[config.mk]
export PLATFORM = asap7
export DESIGN_NAME = gcd_client
export DESIGN_NICKNAME = d
export VERILOG_FILES = /design/src/rtl/gcd_pkg.sv /design/src/rtl/gcd_req_fifo.sv /design/src/rtl/gcd_client.sv
export SDC_FILE = /design/constraint.sdc
export NUM_CORES = 1
export LEC_CHECK = 0
export ABC_AREA = 1
export BUFFER_PORTS_ARGS = -buffer_cell BUFx2_ASAP7_75t_R
export CAP_MARGIN = 10
export CORE_ASPECT_RATIO = 0.9
export CORE_UTILIZATION = 28
export CORNER = WC
export DETAILED_ROUTE_END_ITERATION = 7
export PLACE_DENSITY = 0.57
export SLEW_MARGIN = 0
export SYNTH_ARGS = -nofsm -noshare
export SYNTH_HDL_FRONTEND = slang
export SYNTH_SLANG_ARGS = --single-unit
[constraint.sdc]
# times in ps, capacitances in fF
create_clock -name clk -period 720 [get_ports clk]
set_input_delay 108 -clock clk [delete_from_list [all_inputs] [get_ports clk]]
set_output_delay 108 -clock clk [all_outputs]
set_load 1 [all_outputs]
[src/rtl/gcd_pkg.sv]
// Shared definitions for the gcd client: default operand width, FSM state
// type and the WAIT counter width helper.
package gcd_pkg;

    localparam int GCD_W = 32;

    typedef enum logic [1:0] {
        IDLE  = 2'd0,
        ISSUE = 2'd1,
        WAIT  = 2'd2,
        OUT   = 2'd3
    } gcd_client_state_t;

    // The WAIT counter is at least 16 bits and must hold TIMEOUT-1.
    function automatic int cnt_width(input int timeout);
        return ($clog2(timeout) > 16) ? $clog2(timeout) : 16;
    endfunction

endpackage

[src/rtl/gcd_req_fifo.sv]
// Request queue for the gcd client: DEPTH entries of DW bits, synchronous
// reset, full/empty flags. Push while full and pop while empty are ignored.
module gcd_req_fifo #(
    parameter int DW    = 64,
    parameter int DEPTH = 4
) (
    input  logic          clk,
    input  logic          reset,
    input  logic          push,
    input  logic [DW-1:0] din,
    input  logic          pop,
    output logic [DW-1:0] dout,
    output logic          full,
    output logic          empty
);

    localparam int AW = $clog2(DEPTH);

    logic [DW-1:0] mem [DEPTH];
    logic [AW:0]   wptr;
    logic [AW:0]   rptr;
    logic          do_push;
    logic          do_pop;

    // Pointers carry one wrap bit so full and empty are distinguishable.
    assign empty   = (wptr == rptr);
    assign full    = (wptr[AW] != rptr[AW]) && (wptr[AW-1:0] == rptr[AW-1:0]);
    assign do_push = push & ~full;
    assign do_pop  = pop & ~empty;
    assign dout    = mem[rptr[AW-1:0]];

    // Pointer update; reset empties the queue.
    always_ff @(posedge clk) begin
        if (reset) begin
            wptr <= '0;
            rptr <= '0;
        end else begin
            if (do_push) wptr <= wptr + (AW+1)'(1);
            if (do_pop)  rptr <= rptr + (AW+1)'(1);
        end
    end

    // Storage write; contents need no reset since the pointers gate them.
    always_ff @(posedge clk) begin
        if (do_push) mem[wptr[AW-1:0]] <= din;
    end

endmodule

[src/rtl/gcd_client.sv]
// Queues operand pairs, hands them one at a time to an external gcd unit,
// waits (with timeout) for its completion pulse and presents each result
// with a valid/ready handshake, in request order.
module gcd_client
    import gcd_pkg::*;
#(
    parameter int W       = GCD_W,
    parameter int DEPTH   = 4,
    parameter int TIMEOUT = 4096
) (
    input  logic         clk,
    input  logic         reset,
    input  logic         req_valid,
    output logic         req_ready,
    input  logic [W-1:0] req_a,
    input  logic [W-1:0] req_b,
    output logic         res_valid,
    input  logic         res_ready,
    output logic [W-1:0] res_a,
    output logic [W-1:0] res_b,
    output logic [W-1:0] res_gcd,
    output logic         res_err,
    output logic         gcd_start,
    output logic [W-1:0] gcd_a,
    output logic [W-1:0] gcd_b,
    input  logic         gcd_ready,
    input  logic         gcd_done_tick,
    input  logic [W-1:0] gcd_out
);

    localparam int            CW   = cnt_width(TIMEOUT);
    localparam logic [CW-1:0] LAST = CW'(TIMEOUT - 1);

    gcd_client_state_t state;
    logic [CW-1:0]     cnt;
    logic [2*W-1:0]    head;
    logic              full;
    logic              empty;
    logic              push;
    logic              pop;

    // req_ready is forced low while reset is held so nothing is accepted.
    assign req_ready = ~full & ~reset;
    assign push      = req_valid & req_ready;
    assign pop       = (state == IDLE) & ~empty & gcd_ready & ~reset;

    gcd_req_fifo #(
        .DW    (2 * W),
        .DEPTH (DEPTH)
    ) u_fifo (
        .clk   (clk),
        .reset (reset),
        .push  (push),
        .din   ({req_a, req_b}),
        .pop   (pop),
        .dout  (head),
        .full  (full),
        .empty (empty)
    );

    // Request sequencer: issue, wait with timeout, present result.
    always_ff @(posedge clk) begin
        if (reset) begin
            state     <= IDLE;
            cnt       <= '0;
            gcd_start <= 1'b0;
            gcd_a     <= '0;
            gcd_b     <= '0;
            res_valid <= 1'b0;
            res_err   <= 1'b0;
            res_a     <= '0;
            res_b     <= '0;
            res_gcd   <= '0;
        end else begin
            case (state)
                IDLE: begin
                    if (pop) begin
                        gcd_a     <= head[2*W-1:W];
                        gcd_b     <= head[W-1:0];
                        gcd_start <= 1'b1;
                        state     <= ISSUE;
                    end
                end
                ISSUE: begin
                    gcd_start <= 1'b0;
                    cnt       <= '0;
                    state     <= WAIT;
                end
                WAIT: begin
                    // A completion on the last counted cycle still wins.
                    if (gcd_done_tick) begin
                        res_gcd   <= gcd_out;
                        res_err   <= 1'b0;
                        res_a     <= gcd_a;
                        res_b     <= gcd_b;
                        res_valid <= 1'b1;
                        state     <= OUT;
                    end else if (cnt == LAST) begin
                        res_gcd   <= '0;
                        res_err   <= 1'b1;
                        res_a     <= gcd_a;
                        res_b     <= gcd_b;
                        res_valid <= 1'b1;
                        state     <= OUT;
                    end else begin
                        cnt <= cnt + CW'(1);
                    end
                end
                OUT: begin
                    if (res_ready) begin
                        res_valid <= 1'b0;
                        state     <= IDLE;
                    end
                end
                default: state <= IDLE;
            endcase
        end
    end

endmodule

After elaboration in Yosys (flattened, before gate mapping) --
Memories as Yosys holds them, arrays and structs flattened. A register that Yosys moved wholly into a read port is not among the register bits. Cells that the tools add are included.
Storage, ports and cells: RAM bits 256, bits in latches 0, output and inout bits 164, memories 1, bits in read-only memories 0, word-level logic and storage cells 71, input port bits 102, flip-flop bits (word level) 123
Memory list:
- u_fifo.mem | depth 4, bits a word 64, read ports 1, clocked after Yosys merged registers in 1, write ports 1, line gcd_req_fifo.sv:19 | logic [DW-1:0] mem [DEPTH];
Cells by class: shift operators 0, add/subtract/negate cells 3, mux-type cells 23, multipliers 0, div/mod/pow operators 0, magnitude comparators 0, bitwise logic cells 10, reductions and logical operators 12, eq/ne operators 12
Operators with widths (number):
- 32-bit two-way mux | 6
- 16-bit two-way mux | 2
- 16-bit case mux with 2 select lines | 1
- 16-bit by 1-bit adder with 16-bit output (second input constant) | 1
- 16-bit by 12-bit == test with 1-bit output (second input constant) | 1
- 3-bit AND reduction | 3
- 2-bit two-way mux | 4
- 2-bit case mux with 4 select lines | 1
- 2-bit nonzero test | 4
- 1-bit AND | 7
- 1-bit two-way mux | 7
- 3-bit by 1-bit adder with 3-bit output (second input constant) | 2
- 2-bit inequality test (second input constant) | 3
- 2-bit AND reduction | 3
- 2-bit == test (second input constant) | 2
- 1-bit case mux with 2 select lines | 2
- 3-bit == test | 1
- 3-bit inequality test (second input constant) | 1
- 1-bit inverter | 3
- 2-bit by 1-bit == test with 1-bit output (second input constant) | 1
- 2-bit == test | 1
- 2-bit logical NOT | 1
- 2-bit by 1-bit inequality test with 1-bit output (second input constant) | 1
- 1-bit logical AND | 1
- 1-bit inequality test | 1

Depth between registers and ports, before layout --
depth in word-level cells 8, mapped depth 10, gate-level depth less buffers 8

Cells and area by module --
Synthesis repeated with hierarchy kept, for this count alone.
Unflattened totals: cell total of the unflattened synthesis 2963, area, all modules 379.634 µm²
Modules (own cells, without submodules):
- gcd_req_fifo | seq. area each 76.982 µm², area an instance 249.376 µm², instances 1, cells an instance 1883
- gcd_client | seq. area each 52.780 µm², area an instance 130.258 µm², instances 1, cells an instance 1080

Worst setup path after synthesis --
Ideal clock, no wire load.
path kind reg2reg, start register state[0], end register res_a[13], period minus slack after synthesis 478.8 ps, path buffers 2, path slack 241.2 ps, data required time 690.1 ps, setup time 29.9 ps, cell stages (with the launch flop) 8, arrival 448.8 ps, cell sequence DFFHQNx1 > INVx1 > NOR2x1 > INVx1 > NOR2x2 > BUFx3 > BUFx2 > AOI21x1
On the way: longest elaborated chain between the ends 2
Ends and longest elaborated chain:
- start, declared | line gcd_client.sv:34 | gcd_client_state_t state;
- start signal, assigned | line gcd_client.sv:64 | state <= IDLE;
- start signal, assigned | line gcd_client.sv:81 | state <= ISSUE;
- start signal, assigned | line gcd_client.sv:87 | state <= WAIT;
- 2-bit == test | line gcd_client.sv:75 | case (state)
- 2-bit AND reduction (no line)
- end signal, assigned | line gcd_client.sv:94 | res_a <= gcd_a;
- end signal, assigned | line gcd_client.sv:101 | res_a <= gcd_a;
- end, declared | line gcd_client.sv:19 | output logic [W-1:0] res_a,
No other way between the ends. A chain may end at the register's enable or synchronous reset.

Worst setup path after layout --
start register u_fifo.rptr[1], end memory u_fifo.mem[3][61]
On the way: longest elaborated chain between the ends 8
Ends and longest elaborated chain:
- start, declared | line gcd_req_fifo.sv:21 | logic [AW:0] rptr;
- start signal, assigned | line gcd_req_fifo.sv:39 | if (do_pop) rptr <= rptr + (AW+1)'(1);
- 2-bit == test (*) | line gcd_req_fifo.sv:27 | assign full = (wptr[AW] != rptr[AW]) && (wptr[AW-1:0] == rptr[AW-1:0]);
- 1-bit logical AND (*) | line gcd_req_fifo.sv:27
- 1-bit inverter (*) | line gcd_req_fifo.sv:28, gcd_client.sv:43
- 1-bit AND | line gcd_client.sv:43 | assign req_ready = ~full & ~reset;
- 1-bit AND | line gcd_client.sv:44 | assign push = req_valid & req_ready;
- 1-bit AND (*) | line gcd_req_fifo.sv:28 | assign do_push = push & ~full;
- 1-bit two-way mux (*) | line gcd_req_fifo.sv:45 | if (do_push) mem[wptr[AW-1:0]] <= din;
- 1-bit two-way mux (not written as such) (*) | line gcd_req_fifo.sv:45
- end, declared | line gcd_req_fifo.sv:19
Mark *: on every way between the ends. The rest lies on a longest branch, timed or not.

==> flow_summary_export.csv <==
group,metric,value,unit
logic_synthesis,ys_warn_count,1,
clocking,clk_latency,150,ps
power,ir_worst_vdd,1.52,mV
global_routing,globalRoutem3Util,13.5,%
clocking,cts.repair.resized,0,
global_routing,grtUsageTotal,6.97,%
power,p_per_area,4930,nW/um^2
logic_synthesis,syn_inst,2628,
sta,setup_viol,0,
clocking,post-cts-setup-buffers,0,
die,dieArea,1260,sq um
die,core-area,1110,sq um
final_layout,drive_above_1_share,19.2,%
sta,fin_crit_sh,81.5,%
sta,worst_pin_slew,291,ps
place,finalWeightedCongestion,0.539,
critical_path,crit_fanout,75,
clocking,holdBufCountCts,23,
logic_synthesis,yosysUniqueCellTypes,25,
place,dp_hpwl,4840,um
logic_synthesis,netlist_area,314,sq um
global_routing,grtUsagem2,17.9,%
route,drtPass1Iterations,4,
logic_synthesis,synth.top_cell.area_share,41.1,%
die,dieHeight,33.8,um
power,p_leak,4.18,uW
global_routing,use_m4,1.59,%
clocking,root_buffer,"BUFx8",
clocking,clock_sinks,443,
final_layout,final_common_cell,"INVx1",
critical_path,worstSetupPathType,"reg2reg",
route,dr_total_vias,21399,
global_routing,grt_pass1_vias,19164,
route,drtAntennaViolNets,0,
sta,tns,0,ps
logic_synthesis,synthTopCellsByArea,"DFFHQNx1 (41%), OAI21x1 (10%), AO21x1 (8.8%)",
sta,skew,17.3,ps
final_layout,layout_common_cells,"INVx1 (449), DFFHQNx1 (441), BUFx2 (320)",
die,die_w,37.3,um
global_routing,grt_max_degree,99,
clocking,cts_buffers,27,
status,status,"completed",
sta,finalCriticalPeriod,587,ps
critical_path,startpoint_type,"flop",
clocking,cts_tree,"built",
sta,hold_viol,0,
die,rows,117,
sta,fmax,1700,MHz
route,wl_per_cell,2.47,um
place,place_area,328,sq um
clocking,clockBufferDepth,3,
final_layout,multi_input_area,146,sq um
global_routing,grt_pass1_wl,11200,um
global_routing,overflow,0,
route,viasPerCell,7.00,
sta,drv_slew,0,
final_layout,finalInstanceArea,342,sq um
global_routing,busiest_layer,"M2",
critical_path,critPathCaptureType,"flop",
final_layout,register_area,129,sq um
sta,grt_setup_unrepaired,"no",
final_layout,fillers,5182,
logic_synthesis,synth_area_per_cell,0.119,sq um
logic_synthesis,yosysTopAreaCell,"DFFHQNx1",
route,first_iter_violations,473,
logic_synthesis,ys_ff_latch,443,
final_layout,diodes,0,
worst_hold_path,hold_path.class,"in2reg",
logic_synthesis,syn-num-nets,2730,
logic_synthesis,ys_seq_area_share,41.1,%
power,finalPower,1690,uW
critical_path,critPathArrivalTime,704,ps
die,start_util,28.2,%
place,io_buffers,265,
sta,relSlewSlack,8.96,%
final_layout,nNetsFinal,2844,
clocking,clkTransAtPathRegs,25,ps
route,drt-total-wl,7540,um
final_layout,syn_to_final_growth,8.91,%
critical_path,cp_data_required_time,837,ps
clocking,cts_htree_levels,1,
die,ios,266,
route,route.detailed.drc,0,
run,drv_cap,0,
==> power by group <==
part / total [uW] / leakage, uW / internal, uW / switching (uW)
Clock: 447 / 0.228 / 237 / 210
Sequential: 800 / 1.26 / 750 / 48.7
Combinational: 440 / 2.69 / 193 / 244
Total: 1690 / 4.18 / 1180 / 503
==> state kept, by name (all words and copies together) (netlist names), 3 cells and up <==
register     flops
u_fifo.rptr      3
cnt             16
u_fifo.mem     256
res_gcd         32
gcd_a           32
gcd_b           32
res_a           32
res_b           32
u_fifo.wptr      3
==> routing by layer <==
metal	up-vias	wire (um)	part of all wire, %
M7	-	0	0
M2	11726	3340	44
M3	970	3440	46
M4	188	571	7.6
M6	0	0	0
M1	8515	-	-
M5	0	188	2.5
==> synth_stat cells <==
| cell | count |
|---|---|
| NOR2x1 | 177 |
| NOR2x2 | 1 |
| AND2x2 | 11 |
| XOR2x2 | 9 |
| DFFHQNx1 | 443 |
| OA21x2 | 39 |
| OR3x1 | 131 |
| INVx2 | 2 |
| BUFx2 | 230 |
| AOI221x1 | 1 |
| AO21x1 | 315 |
| OAI21x1 | 276 |
| XOR2x1 | 2 |
| AOI21x1 | 35 |
| BUFx3 | 23 |
| BUFx4f | 2 |
| NAND2x2 | 3 |
| XNOR2x2 | 2 |
| AND3x1 | 36 |
| NAND3x1 | 5 |
| OA211x2 | 65 |
| AOI22x1 | 64 |
| NAND2x1 | 300 |
| INVx1 | 455 |
| AND4x1 | 1 |
==> kinds of logic after synthesis <==
kind of cell           count (synthesis)  share of synthesized area [%]
XOR/XNOR                              13                          0.673
AND/OR/NAND/NOR                      665                           18.7
flip-flops                           443                           41.1
buffers and inverters                712                           12.4
AO/OA/AOI/OAI                        795                           27.0
==> path summary, 6_finish.rpt <==
check                  from                end  slack (ps)  depth (start not counted)
min               req_b[18]  u_fifo.mem[2][18]           7                          3
max          u_fifo.rptr[1]  u_fifo.mem[3][61]         133                          8
max reg2reg  u_fifo.rptr[1]  u_fifo.mem[3][61]         133                          8
min reg2reg       gcd_a[13]          res_a[13]          75                          1
==> final cells by class <==
type	instances	share of cell area, %
Clock buffer	45	3.05
Inverter	457	5.93
Multi-Input combinational cell	1473	42.6
Timing Repair Buffer	340	7.83
Tap cell	293	2.50
Sequential cell	443	37.8
Clock inverter	4	0.273
==> critical path: stages (launching register included) <==
cell and delay (ps):
DFFHQNx1 124, XOR2x1 58, NOR2x1 32, AOI21x1 39
NAND2x2 44, INVx5 58, BUFx6f 78, AO21x1 46
NAND2x1 20
==> stage by stage <==
step | hold WS [ps] | utilization [%] | setup WS, ps | cells
floorplan | 83.9 | - | 241 | 2628
global placement | 91.4 | 29.5 | 133 | 2980
detailed placement | 91.1 | 29.5 | 121 | 2980
CTS | 0.0300 | 30.6 | 134 | 3052
global route | 0.826 | 30.7 | 116 | 3055
finish | 7.46 | 30.7 | 133 | 3055
No activity file was read; power rests on OpenSTA's default activity.
